`config.mk`:
```
export PLATFORM = ihp-sg13g2
export DESIGN_NAME = iq_alloc_ctrl
export DESIGN_NICKNAME = d
export VERILOG_FILES = /design/src/rtl/iq_alloc_ctrl.sv
export SDC_FILE = /design/constraint.sdc
export NUM_CORES = 1
export LEC_CHECK = 0
export ABC_AREA = 1
export BUFFER_PORTS_ARGS = -buffer_cell sg13g2_buf_2
export CORE_ASPECT_RATIO = 0.75
export CORE_MARGIN = 30
export CORE_UTILIZATION = 65
export CTS_BUF_LIST = sg13g2_buf_16
export CTS_CLUSTER_DIAMETER = 200
export DETAILED_ROUTE_END_ITERATION = 12
export PLACE_DENSITY = 0.89
export SETUP_SLACK_MARGIN = 0.02
export SLEW_MARGIN = 10
export SYNTH_ARGS = -nofsm -noshare
export SYNTH_HDL_FRONTEND = slang
export SYNTH_SLANG_ARGS = --single-unit
```
`constraint.sdc`:
```
create_clock -name clock -period 21.9 [get_ports clock]
set_clock_uncertainty 0.15 [all_clocks]
set_input_delay 1.095 -clock clock [delete_from_list [all_inputs] [get_ports clock]]
set_output_delay 1.095 -clock clock [all_outputs]
set_load 0.02 [all_outputs]
```
`src/rtl/iq_alloc_ctrl.sv`:
```
// iq_alloc_ctrl: issue-queue dispatch gate and mispredict recovery walker; `IQ_STALL_CNT_EN adds a saturating stall counter
module iq_alloc_ctrl #(
  parameter int SIZE_ISSUEQ     = 32,
  parameter int SIZE_ISSUEQ_LOG = 5,
  parameter int DISPATCH_WIDTH  = 4
) (
  input  logic                       clock,
  input  logic                       reset,
  input  logic                       dispValid_i,
  output logic                       dispReady_o,
  input  logic [SIZE_ISSUEQ_LOG:0]   cntInstIssueQ_i,
  input  logic                       ctrlMispredict_i,
  input  logic [SIZE_ISSUEQ-1:0]     mispredictVector_i,
  output logic                       backEndReady_o,
  output logic [SIZE_ISSUEQ_LOG-1:0] reclaimEntry0_o,
  output logic [SIZE_ISSUEQ_LOG-1:0] reclaimEntry1_o,
  output logic [SIZE_ISSUEQ_LOG-1:0] reclaimEntry2_o,
  output logic [SIZE_ISSUEQ_LOG-1:0] reclaimEntry3_o,
  output logic                       reclaimValid0_o,
  output logic                       reclaimValid1_o,
  output logic                       reclaimValid2_o,
  output logic                       reclaimValid3_o,
  output logic                       recoverBusy_o,
  output logic [15:0]                stallCount_o
);
  typedef enum logic {RUN, RECOVER} state_t;
  localparam logic [SIZE_ISSUEQ_LOG:0] LP_LIMIT = (SIZE_ISSUEQ_LOG+1)'(SIZE_ISSUEQ - DISPATCH_WIDTH);
  state_t                     r_state, w_state_next;
  logic [SIZE_ISSUEQ-1:0]     r_mask, w_mask_next, w_sel;
  logic [SIZE_ISSUEQ_LOG-1:0] w_ent [4];
  logic [3:0]                 w_vld;
  logic [2:0]                 w_n;
  logic                       w_rec;
  assign w_rec          = r_state == RECOVER;
  assign dispReady_o    = ~reset & ~w_rec & ~ctrlMispredict_i & (cntInstIssueQ_i <= LP_LIMIT);
  assign backEndReady_o = dispValid_i & dispReady_o;
  assign recoverBusy_o  = w_rec;
  assign reclaimEntry0_o = w_ent[0];
  assign reclaimEntry1_o = w_ent[1];
  assign reclaimEntry2_o = w_ent[2];
  assign reclaimEntry3_o = w_ent[3];
  assign reclaimValid0_o = w_vld[0];
  assign reclaimValid1_o = w_vld[1];
  assign reclaimValid2_o = w_vld[2];
  assign reclaimValid3_o = w_vld[3];
  // pick the four lowest squashed entries, packed ascending from slot 0 (mask is always zero in RUN)
  always_comb begin
    w_sel = '0;
    w_vld = '0;
    w_n   = '0;
    for (int i = 0; i < 4; i++) w_ent[i] = '0;
    for (int i = 0; i < SIZE_ISSUEQ; i++)
      if (r_mask[i] && w_n < 3'd4) begin
        w_sel[i]          = 1'b1;
        w_ent[w_n[1:0]]   = i[SIZE_ISSUEQ_LOG-1:0];
        w_vld[w_n[1:0]]   = 1'b1;
        w_n               = w_n + 3'd1;
      end
  end
  // next state: mispredict in RUN latches the vector; RECOVER retires selected bits and merges new mispredicts
  always_comb begin
    w_state_next = r_state;
    w_mask_next  = r_mask;
    if (!w_rec) begin
      w_mask_next  = ctrlMispredict_i ? mispredictVector_i : r_mask;
      w_state_next = ctrlMispredict_i ? RECOVER : RUN;
    end else begin
      w_mask_next  = (r_mask & ~w_sel) | (ctrlMispredict_i ? mispredictVector_i : '0);
      w_state_next = |w_mask_next ? RECOVER : RUN;
    end
  end
  // state and squash mask registers; reset drops any pending reclaims
  always_ff @(posedge clock or posedge reset)
    if (reset) begin
      r_state <= RUN;
      r_mask  <= '0;
    end else begin
      r_state <= w_state_next;
      r_mask  <= w_mask_next;
    end
`ifdef IQ_STALL_CNT_EN
  logic [15:0] r_stall;
  // count cycles where dispatch offers a bundle that cannot be accepted, saturating
  always_ff @(posedge clock or posedge reset)
    if (reset) r_stall <= '0;
    else if (dispValid_i && !dispReady_o && r_stall != 16'hFFFF) r_stall <= r_stall + 16'd1;
  assign stallCount_o = r_stall;
`else
  assign stallCount_o = '0;
`endif
endmodule

```
# After elaboration in Yosys (flattened, before gate mapping)
# Index checks and enable logic that the tools add are counted.
# totals
ff_bits	33
inputBits	42
wordCells	698
# classes
addsub	30
n_lt_le_gt_ge	156
n_mux	255
bitwise	160
reduce_logical	95
# ops
op	n
20-bit two-way mux	30
5-bit demux with 2-bit select	31
5-bit two-way mux	31
4-bit OR	34
4-bit two-way mux	31
12-bit bitwise AND	10
12-bit inverter	10
12-bit OR	10
32-bit two-way mux	3
3-bit >= comparator (second input constant)	31
1-bit logical AND	93
2-bit by 3-bit < comparator with 1-bit output (second input constant)	31
3-bit by 1-bit < comparator with 1-bit output (second input constant)	31
3-bit < comparator (second input constant)	31
2-bit inverter with 3-bit output	31
3-bit by 1-bit adder with 3-bit output (second input constant)	30
3-bit two-way mux	30
8-bit bitwise AND	10
8-bit inverter	10
16-bit OR	5
8-bit OR	10
1-bit two-way mux	67
16-bit inverter	4
1-bit demux with 2-bit select	31
16 further kinds	61

# Longest topological paths before layout
# Gate-level depths: netlist of run 1.
# depth
word_depth	100
ltp_mapped	88
mapped_depth_nobuf	82

# Least setup slack after synthesis of run 1
# No wires, ideal clock.
# synth_path
path_type	register to output
from	reg r_mask[0]
to	out reclaimEntry0_o[2]
t_arrival_ns	7.581
required_ns	20.655
path_slack_ns	13.074
stages_incl_launch_ff	76
path_buffers	11
path_cell_list	dfrbpq_1 buf_4 xnor2_1 nand2_2 nand3_1 nand3_1 nand2_1 nand2_2 nor3_1 nor3_2 nand3_1 nand3_1 buf_2 xnor2_1 inv_1 xnor2_1 inv_1 nand3_1 [... 40 more ...] buf_4 nor2_2 inv_2 nor2_2 inv_1 nand3b_1 inv_1 nand3_1 nor3_2 nand3_1 nand3_1 buf_4 nor3_1 nor2b_2 nand3_1 a21oi_2 nand2b_2 nand3_1
# synth_between
elab_chain_cells	98
elab_cells_between_ends	377
# synth_rtl
item	line_no	source
from (decl)	29	logic [SIZE_ISSUEQ-1:0] r_mask, w_mask_next, w_sel;
from (signal assigned)	79	r_mask <= w_mask_next;
1-bit two-way mux *	53	if (r_mask[i] && w_n < 3'd4) begin
3-bit < comparator	53	
1-bit logical AND	53	
3-bit two-way mux *	53	
3-bit < comparator	53	
1-bit logical AND	53	
3-bit two-way mux	53	
3-bit < comparator	53	
[... 82 more ...]	-	
3-bit two-way mux	53	
2-bit inverter with 3-bit output (implied by the code)	55	w_ent[w_n[1:0]] = i[SIZE_ISSUEQ_LOG-1:0];
3-bit >= comparator (implied by the code) or 3-bit by 1-bit < comparator with 1-bit output (tied branches)	55	
1-bit logical AND (implied by the code)	55	
5-bit two-way mux (implied by the code)	55	
5-bit demux with 2-bit select	55	
20-bit OR (no line)	-	
20-bit two-way mux *	53	
to (decl)	15	output logic [SIZE_ISSUEQ_LOG-1:0] reclaimEntry0_o,
# Every way passes the cells marked *; elsewhere a longest branch is shown, timed or not.

# Worst setup path in the final report of run 1
# layout_path
from	reg r_mask[1]
to	out reclaimEntry2_o[2]
# layout_between
elab_chain_cells	96
elab_cells_between_ends	374
# layout_rtl
item	line_no	source
1-bit logical AND *	53	
3-bit two-way mux *	53	
3-bit < comparator	53	
1-bit logical AND	53	
3-bit two-way mux	53	
3-bit < comparator	53	
1-bit logical AND	53	
3-bit two-way mux	53	
[... 80 more ...]	-	
3-bit two-way mux	53	
2-bit inverter with 3-bit output (implied by the code)	55	
3-bit >= comparator (implied by the code) or 3-bit by 1-bit < comparator with 1-bit output (tied branches)	55	
1-bit logical AND (implied by the code)	55	
5-bit two-way mux (implied by the code)	55	
5-bit demux with 2-bit select	55	
20-bit OR (no line)	-	
20-bit two-way mux *	53	
to (decl)	17	output logic [SIZE_ISSUEQ_LOG-1:0] reclaimEntry2_o,
# Marked as above.

==> reports/results.ini, run 1 <==
[status]
status=finished clean

[sta]
drv_fanout=0
fin_ws_ns=9.72
fmax_mhz=82.1
setup_viol=0
rsz0062_at_grt=false
period_minus_slack_ns=12.18
final.setup.tns_ns=0
finalHoldViolCount=0
slew_headroom_pct=84.7
fin_crit_sh_pct=55.6
worst_slew_pin_slew_ns=0.382
slew_viol_final=0

[floorplan]
coreArea_sq_mm=0.0134
n_tap_cell=0
die_w_um=196
dieHeight_um=162
initial_core_util_pct=67.8
io_pins=85
row_count=26
fp.dieArea_sq_mm=0.0318

[route]
metal3_length_mm=13.2
routed-wl-metal4_mm=2.10
firstDrtPassIters=5
antenna_left=0
wl_per_cell_um=27.2
drc=0
wl_metal2_mm=10.2
totalWireLength_mm=25.8
vias=6433
drt_iter0_drc=483
viasPerCell=6.78

[layout]
diodes=0
instances_no_fill=949
areaGrowthSynthToFinish_pct=9.82
final_area_sq_mm=0.00995
layout-drive-gt1-share_pct=14.3
nets=986
fill_cells=641
mostFrequentLayoutCell=inv_1
final_cell_mix=inv_1, nor2_1, nand2_1

[placed_design]
numPlacedInstances=933
portBuffers=68
place_area_sq_mm=0.00950
gp_congestion=0.623
dp_hpwl_mm=21.7
pre_cts_ws_ns=10.67

[synthesis]
yosysTopAreaCell=dfrbpq_1
ys_types=35
synth.top_cells.by_area=dfrbpq_1, nor2_1, inv_1, nand2_1, nand3_1
netlist.area_leader.share_pct=17.9
seq_area_frac_synth_pct=17.9
syn_area_per_cell_sq_um=10.3
netlist_area_sq_mm=0.00906
synth-seq-cells=33
ys_warn_count=1
synthCells=876

[grt]
metal3_usage_pct=19.5
grt_util_metal4_pct=0.251
grt_pass1_wl_mm=39.3
antenna_found_initial=0
grt.busiest_layer=Metal2
grt_max_degree=9
grt_overflow=0
globalRoutemetal2Util_pct=22.2
track_usage_pct=10.5
grt_pass1_vias=6177

[clock_network]
cts_max_level=3
ctsLongestPathBuffers=2
post-cts-setup-buffer-count=0
insertion_delay_ns=0.16
ctsResizeCount=0
clk_pin_slew_worst_paths_ns=0.02
cts_tree=done
clk_root_buffer_cell=buf_16
cts.sink_count=33
ctsHoldBuffers=0
cts_inserted_buffers=9

[critical_path]
crit_type=flop to output port
reg2regPathDepth=64
required_ns=20.66
worst_setup_path_start_kind=flop
arrival_ns=10.93
worst_setup_path_end_kind=output port
max_stage_delay_ns=0.29
crit_fanout=7
crit_top_cell=nand3_1
cp_slowest_cell=nand4_1

[run]
max-cap-violations=0

[hold_path]
min_delay_path_depth=2
hold_path_class=flop to flop

[registers in the layout, summed over array words and instances, names as in the netlist]
register and flops:
r_mask 32, recoverBusy_o 1
[layer usage]
layer   part of all wire (%)  up-vias
Metal1                     -     3029
Metal2                    39     2918
Metal3                    51      453
Metal4                   8.1       33
Metal5                   1.2        -
[final cells by class]
type,instances,area [sq um],share of cell area (%)
sequential,33,1620,16.3
multi-input combinational,656,6220,62.5
timing repair buffer,85,740,7.44
clock buffer,9,408,4.10
inverter,143,807,8.12
clock inverter,7,38.1,0.383
tie,16,116,1.17
[metrics by stage]
step	hold WS, ns	util, %
floorplan	0.141	-
global placement	0.158	71.2
detailed placement	0.161	71.2
CTS	0.168	74.5
global route	0.195	74.5
finish	0.166	74.5
[cell families after synthesis]
kind of cell    count (synthesis)  synth area share (%)
compound gates                129                  13.8
buf+inv                       186                  13.4
flops                          33                  17.9
other cells                     1                0.0801
xor+xnor                       43                  6.89
mux                             1                 0.200
simple gates                  483                  47.8
[critical path: cells and delay by family, from the launching register on]
family | cells | cell delay (ns)
xor gates and xnor gates | 5 | 1.16
buffers and inverters | 8 | 0.61
and+or+nand+nor | 54 | 8.72
DFF | 1 | 0.24
[cells in the mapped netlist (all sizes together)]
cell type and n:
nand3b 11, a21o 1, nand4 24, o21ai 57
a221oi 2, dfrbpq 33, mux2 1, and2 7
a21oi 40, tielo 1, xnor2 32, nand2b 14
nor2 131, or2 1, nor2b 19, nand3 69
buf 43, a22oi 29, inv 143, nor4 29
nor3 61, nand2 114, xor2 11, and3 3
[path summary, 6_finish.rpt]
path                                      end  slack, ns  startpoint
setup / recovery           reclaimEntry2_o[2]       9.72   r_mask[1]
hold / removal                     r_mask[13]       0.17  r_mask[13]
setup reg to reg                   r_mask[31]      11.02   r_mask[1]
hold reg to reg                    r_mask[13]       0.17  r_mask[13]
max in group asynchronous          r_mask[12]      19.96       reset
min in group asynchronous          r_mask[21]       1.12       reset
Power of run 1 is left out: the tool's default activity adds up to more than one toggle a clock period on the data nets, which glitch-free logic cannot reach.
==> inputs of run 2 (changes only) <==
--- a/config.mk
+++ b/config.mk
@@ -9,11 +9,11 @@
 export BUFFER_PORTS_ARGS = -buffer_cell sg13g2_buf_2
 export CORE_ASPECT_RATIO = 0.75
 export CORE_MARGIN = 30
-export CORE_UTILIZATION = 65
+export CORE_UTILIZATION = 55
 export CTS_BUF_LIST = sg13g2_buf_16
 export CTS_CLUSTER_DIAMETER = 200
 export DETAILED_ROUTE_END_ITERATION = 12
-export PLACE_DENSITY = 0.89
+export PLACE_DENSITY = 0.8
 export SETUP_SLACK_MARGIN = 0.02
 export SLEW_MARGIN = 10
 export SYNTH_ARGS = -nofsm -noshare
==> constraint.sdc (replaced) <==
create_clock -name clock -period 10.8 [get_ports clock]
set_clock_uncertainty 0.15 [all_clocks]
set_input_delay 0.54 -clock clock [delete_from_list [all_inputs] [get_ports clock]]
set_output_delay 0.54 -clock clock [all_outputs]
set_load 0.02 [all_outputs]
==> reports/results.ini, run 2 (synthesis gave the netlist of run 1 again) <==
[floorplan]
coreArea_sq_mm=0.0162  ; was 0.0134 sq mm
initial_core_util_pct=55.9  ; was 67.8%
die_w_um=208  ; was 196 um
row_count=29  ; was 26
dieHeight_um=171  ; was 162 um
io_pins=85  ; unchanged
fp.dieArea_sq_mm=0.0356  ; was 0.0318 sq mm
n_tap_cell=0  ; unchanged

[clock_network]
ctsLongestPathBuffers=2  ; unchanged
cts.sink_count=33  ; unchanged
clk_root_buffer_cell=buf_16  ; unchanged
cts_max_level=3  ; unchanged
clk_pin_slew_worst_paths_ns=0.02  ; about the same
cts_inserted_buffers=9  ; unchanged
cts_tree=done  ; unchanged
insertion_delay_ns=0.16  ; about the same

[layout]
post-route-util_pct=67.0  ; was 74.5%
fill_cells=829  ; was 641
nets=1096  ; was 986
top_register=r_mask  ; unchanged
final_cell_mix=inv_1, nor2_1, buf_1  ; was inv_1, nor2_1, nand2_1
final_area_sq_mm=0.0109  ; was 0.00995 sq mm
mostFrequentLayoutCell=inv_1  ; unchanged
areaGrowthSynthToFinish_pct=19.9  ; was 9.82%
diodes=0  ; unchanged
layout-drive-gt1-share_pct=15.3  ; was 14.3%
largest_register_ffs=32  ; unchanged

[sta]
period_minus_slack_ns=10.87
slew_viol_final=0  ; unchanged
slew_headroom_pct=85.9  ; was 84.7%
drv_fanout=0  ; unchanged
worst_slew_pin_slew_ns=0.353  ; was 0.382 ns
fin_ws_ns=-0.0704  ; was 9.72 ns
setup_viol=20  ; was 0
whs_ns=0.175  ; was 0.166 ns
fmax_mhz=92.0
final.setup.tns_ns=-0.687  ; was 0 ns
fin_crit_sh_pct=101
finalHoldViolCount=0  ; unchanged

[critical_path]
required_ns=10.11  ; was 20.66 ns
path_delay_family=simple AND/OR/NAND/NOR gates  ; unchanged
crit_fanout=7  ; unchanged
worst_setup_path_start_kind=flop  ; unchanged
worst_setup_path_end_kind=output port  ; unchanged
worstSetupStartpoint=r_mask[1]  ; unchanged
r2r-start=r_mask[1]  ; unchanged
arrival_ns=10.18  ; was 10.93 ns
cp.buffers_inverters=15  ; was 8
r2r_setup_slack_ns=-0.05  ; was 11.02 ns
r2r-end=recoverBusy_o  ; was r_mask[31]
max_stage_delay_ns=0.29  ; about the same
cp_slowest_cell=nand4_1  ; unchanged
crit_type=flop to output port  ; unchanged
crit_top_cell=nand3_1  ; unchanged
reg2regPathDepth=95  ; was 64

[grt]
grt_pass1_wl_mm=37.2  ; was 39.3 mm
grt_pass1_vias=6215  ; was 6177
track_usage_pct=8.92  ; was 10.5%
grt_overflow=0  ; unchanged
antenna_found_initial=0  ; unchanged
grt_max_degree=9  ; unchanged

[route]
drt_iter0_drc=750  ; was 483
wl_per_cell_um=26.3  ; was 27.2 um
routed-wl-metal4_mm=2.40  ; was 2.10 mm
firstDrtPassIters=5  ; unchanged
top_layer=Metal5  ; unchanged
antenna_left=0  ; unchanged
vias=6954  ; was 6433
drc=0  ; unchanged
viasPerCell=6.57  ; was 6.78
wl_metal2_mm=11.3  ; was 10.2 mm
metal3_length_mm=14.0  ; was 13.2 mm
totalWireLength_mm=27.9  ; was 25.8 mm

[hold_path]
hold_path_class=flop to flop  ; unchanged
hold_start=r_mask[24]  ; was r_mask[13]
min_to=r_mask[24]  ; was r_mask[13]
min_delay_path_depth=2  ; unchanged

[run]
max-cap-violations=0  ; unchanged

[placed_design]
portBuffers=68  ; unchanged
gp_congestion=0.563  ; was 0.623
dp_hpwl_mm=20.9  ; was 21.7 mm
place_area_sq_mm=0.00951  ; was 0.00950 sq mm

[status]
status=complete, but fails checks  ; was finished clean
failed_checks=setup timing

-- run 2: cell types whose count changed in the layout (fill, tap and decap cells not counted), sizes merged --
cell	before	now
buf	94	204
-- run 2: worst max-delay path by stage --
stage	to	slack [ns]	cells past startpoint
floorplan	reclaimEntry0_o[2]	2.53	75
global placement	reclaimEntry2_o[4]	0.46	63
detailed placement	reclaimEntry2_o[4]	0.13	68
CTS	reclaimEntry2_o[4]	0.05	68
global route	reclaimEntry2_o[4]	-0.73	78
finish	reclaimEntry0_o[4]	-0.07	76
-- run 2: stage by stage --
step	worst slack, ns	instances
2_1_floorplan	2.53	891
3_3_place_gp	0.459	934
3_5_place_dp	0.128	934
4_1_cts	0.0473	952
5_1_grt	-0.731	1059
6_report	-0.0704	1059
-- run 2: layout make-up --
class	count	area, sq um	area share (%)
inverter	143	809	7.45
sequential	33	1620	14.9
tie	16	116	1.07
timing repair buffer	195	1560	14.4
clock inverter	7	38.1	0.351
multi-input combinational	656	6310	58.1
clock buffer	9	408	3.76
-- run 2: metal layers --
| layer | track usage (%) | up-vias |
|---|---|---|
| Metal2 | 17.7 | 3237 |
| Metal3 | 17.8 | 435 |
| Metal5 | 0 | - |
| Metal1 | - | 3251 |
| Metal4 | 0 | 31 |
-- run 2: worst register-to-register path: cells and delay by family, from the launching register on --
family | cells | stage delay, ns
simple gates | 47 | 6.28
buf+inv | 43 | 3.32
compound gates | 4 | 0.58
flops | 1 | 0.24
xor+xnor | 1 | 0.16
-- run 2: repair_timing --
item | CTS | global route
pin swaps | 1 | 38
setup buffers | 2 | 107
hold buffers | 0 | 0
gates cloned | 0 | 0
gates resized for setup | 1 | 15
setup endpoints to repair | 24 | 27
Power of run 2 is left out for the same reason.
==> inputs of run 3 (changes only) <==
--- a/config.mk
+++ b/config.mk
@@ -7,13 +7,15 @@
 export LEC_CHECK = 0
 export ABC_AREA = 1
 export BUFFER_PORTS_ARGS = -buffer_cell sg13g2_buf_2
+export CELL_PAD_IN_SITES_DETAIL_PLACEMENT = 2
+export CELL_PAD_IN_SITES_GLOBAL_PLACEMENT = 2
 export CORE_ASPECT_RATIO = 0.75
 export CORE_MARGIN = 30
-export CORE_UTILIZATION = 55
+export CORE_UTILIZATION = 31
 export CTS_BUF_LIST = sg13g2_buf_16
 export CTS_CLUSTER_DIAMETER = 200
 export DETAILED_ROUTE_END_ITERATION = 12
-export PLACE_DENSITY = 0.8
+export PLACE_DENSITY_LB_ADDON = 0.1
 export SETUP_SLACK_MARGIN = 0.02
 export SLEW_MARGIN = 10
 export SYNTH_ARGS = -nofsm -noshare
==> reports/results.ini, run 3 (synthesis gave the netlist of run 1 again) <==
[sta]
drv_fanout=0  ; unchanged
setup_viol=1  ; was 20
worst_slew_pin_slew_ns=0.432  ; was 0.353 ns
finalHoldViolCount=0  ; unchanged
slew_viol_final=0  ; unchanged
fin_crit_sh_pct=103  ; was 101%
fmax_mhz=90.3  ; was 92.0 MHz
period_minus_slack_ns=11.08  ; was 10.87 ns
fin_ws_ns=-0.276  ; was -0.0704 ns
final.setup.tns_ns=-0.276  ; was -0.687 ns
slew_headroom_pct=82.8  ; was 85.9%

[grt]
track_usage_pct=8.20  ; was 8.92%
grt_max_degree=9  ; unchanged
grt_pass1_wl_mm=49.5  ; was 37.2 mm
grt_overflow=0  ; unchanged
grt_pass1_vias=6818  ; was 6215
antenna_found_initial=0  ; unchanged

[critical_path]
crit_top_cell=buf_1  ; was nand3_1
cp_slowest_cell=nand4_1  ; unchanged
r2r-start=r_mask[1]  ; unchanged
max_stage_delay_ns=0.25  ; was 0.29 ns
worst_setup_path_end_kind=flop  ; was output port
crit_fanout=6  ; was 7
r2r-end=recoverBusy_o  ; unchanged
arrival_ns=10.97  ; was 10.18 ns
worst_setup_path_start_kind=flop  ; unchanged
r2r_setup_slack_ns=-0.28  ; was -0.05 ns
crit_type=flop to flop  ; was flop to output port
required_ns=10.69  ; was 10.11 ns
reg2regPathDepth=99  ; was 95

[hold_path]
hold_path_class=flop to flop  ; unchanged
min_delay_path_depth=2  ; unchanged
hold_start=r_mask[13]  ; was r_mask[24]
min_to=r_mask[13]  ; was r_mask[24]

[clock_network]
cts_inserted_buffers=9  ; unchanged
ctsHoldBuffers=0  ; unchanged
clk_root_buffer_cell=buf_16  ; unchanged
cts_tree=done  ; unchanged
insertion_delay_ns=0.17  ; was 0.16 ns
cts.sink_count=33  ; unchanged
ctsLongestPathBuffers=2  ; unchanged
clk_pin_slew_worst_paths_ns=0.02  ; about the same
cts_max_level=3  ; unchanged

[route]
drc=0  ; unchanged
drt_iter0_drc=394  ; was 750
viasPerCell=6.26  ; was 6.57
antenna_left=0  ; unchanged
firstDrtPassIters=5  ; unchanged
wl_per_cell_um=34.6  ; was 26.3 um
vias=6928  ; was 6954
totalWireLength_mm=38.2  ; was 27.9 mm

[layout]
layout-drive-gt1-share_pct=15.7  ; was 15.3%
nets=1143  ; was 1096
largest_register_ffs=32  ; unchanged
mostFrequentLayoutCell=buf_1  ; was inv_1
final_cell_mix=buf_1, inv_1, nor2_1  ; was inv_1, nor2_1, buf_1
post-route-util_pct=38.9  ; was 67.0%
diodes=0  ; unchanged
areaGrowthSynthToFinish_pct=24.5  ; was 19.9%
top_register=r_mask  ; unchanged

[floorplan]
dieHeight_um=208  ; was 171 um
row_count=39  ; was 29
initial_core_util_pct=31.2  ; was 55.9%
fp.dieArea_sq_mm=0.0535  ; was 0.0356 sq mm
coreArea_sq_mm=0.0290  ; was 0.0162 sq mm
die_w_um=257  ; was 208 um
n_tap_cell=0  ; unchanged
io_pins=85  ; unchanged

[placed_design]
dp_hpwl_mm=29.2  ; was 20.9 mm
portBuffers=68  ; unchanged
gp_congestion=0.556  ; was 0.563

[status]
failed_checks=setup timing  ; unchanged
status=complete, but fails checks  ; unchanged

[run]
max-cap-violations=0  ; unchanged

run 3: cell types whose count changed in the layout (fill, tap and decap cells not counted), sizes merged:
cell,change
buf,+47
run 3: how the worst max path moves through the flow:
stage,startpoint,endpoint,slack [ns],cells after the start
6_report,r_mask[1],recoverBusy_o,-0.28,99
5_1_grt,r_mask[1],recoverBusy_o,-1.02,98
4_1_cts,r_mask[1],reclaimEntry2_o[2],0.04,70
3_5_place_dp,r_mask[1],reclaimEntry2_o[2],-0.80,67
3_3_place_gp,r_mask[1],reclaimEntry2_o[4],-0.14,68
2_1_floorplan,r_mask[0],reclaimEntry0_o[2],2.53,75
run 3: per-layer routing:
metal   global-route usage, %  routed length, um  vias up
Metal1                      -                  -     3352
Metal5                      0                 48        -
Metal2                   16.6              18400     3398
Metal3                   16.1              18700      176
Metal4                      0               1070        2
run 3: cell type report:
cell class	count	area, sq um
clock inverter	7	38.1
sequential	33	1620
tie	16	116
timing repair buffer	242	1930
fill	2198	17700
clock buffer	9	408
multi-input combinational	656	6350
inverter	143	813
run 3: repair_timing:
item,4_1_cts,5_1_grt
setup buffers,23,136
pin swaps,13,54
endpoints found under the setup margin,26,27
gates resized for setup,4,24
run 3: through the flow:
step	cells	worst slack [ns]	instance area (sq um)	hold slack [ns]
finish	1106	-0.276	11300	0.177
global route	1106	-1.02	11300	0.202
global placement	931	-0.135	9490	0.160
floorplan	891	2.53	9170	0.141
CTS	970	0.0381	10100	0.176
detailed placement	931	-0.801	9490	0.169
run 3: critical path, delay by kind of cell (launching register included):
family                    cells  cell delay, ns
xor gates and xnor gates      4            0.65
and+or+nand+nor              36            4.71
DFF                           1            0.24
AOI/OAI and AO/OA             4            0.47
buffers and inverters        55            4.74
Power of run 3 is left out for the same reason.
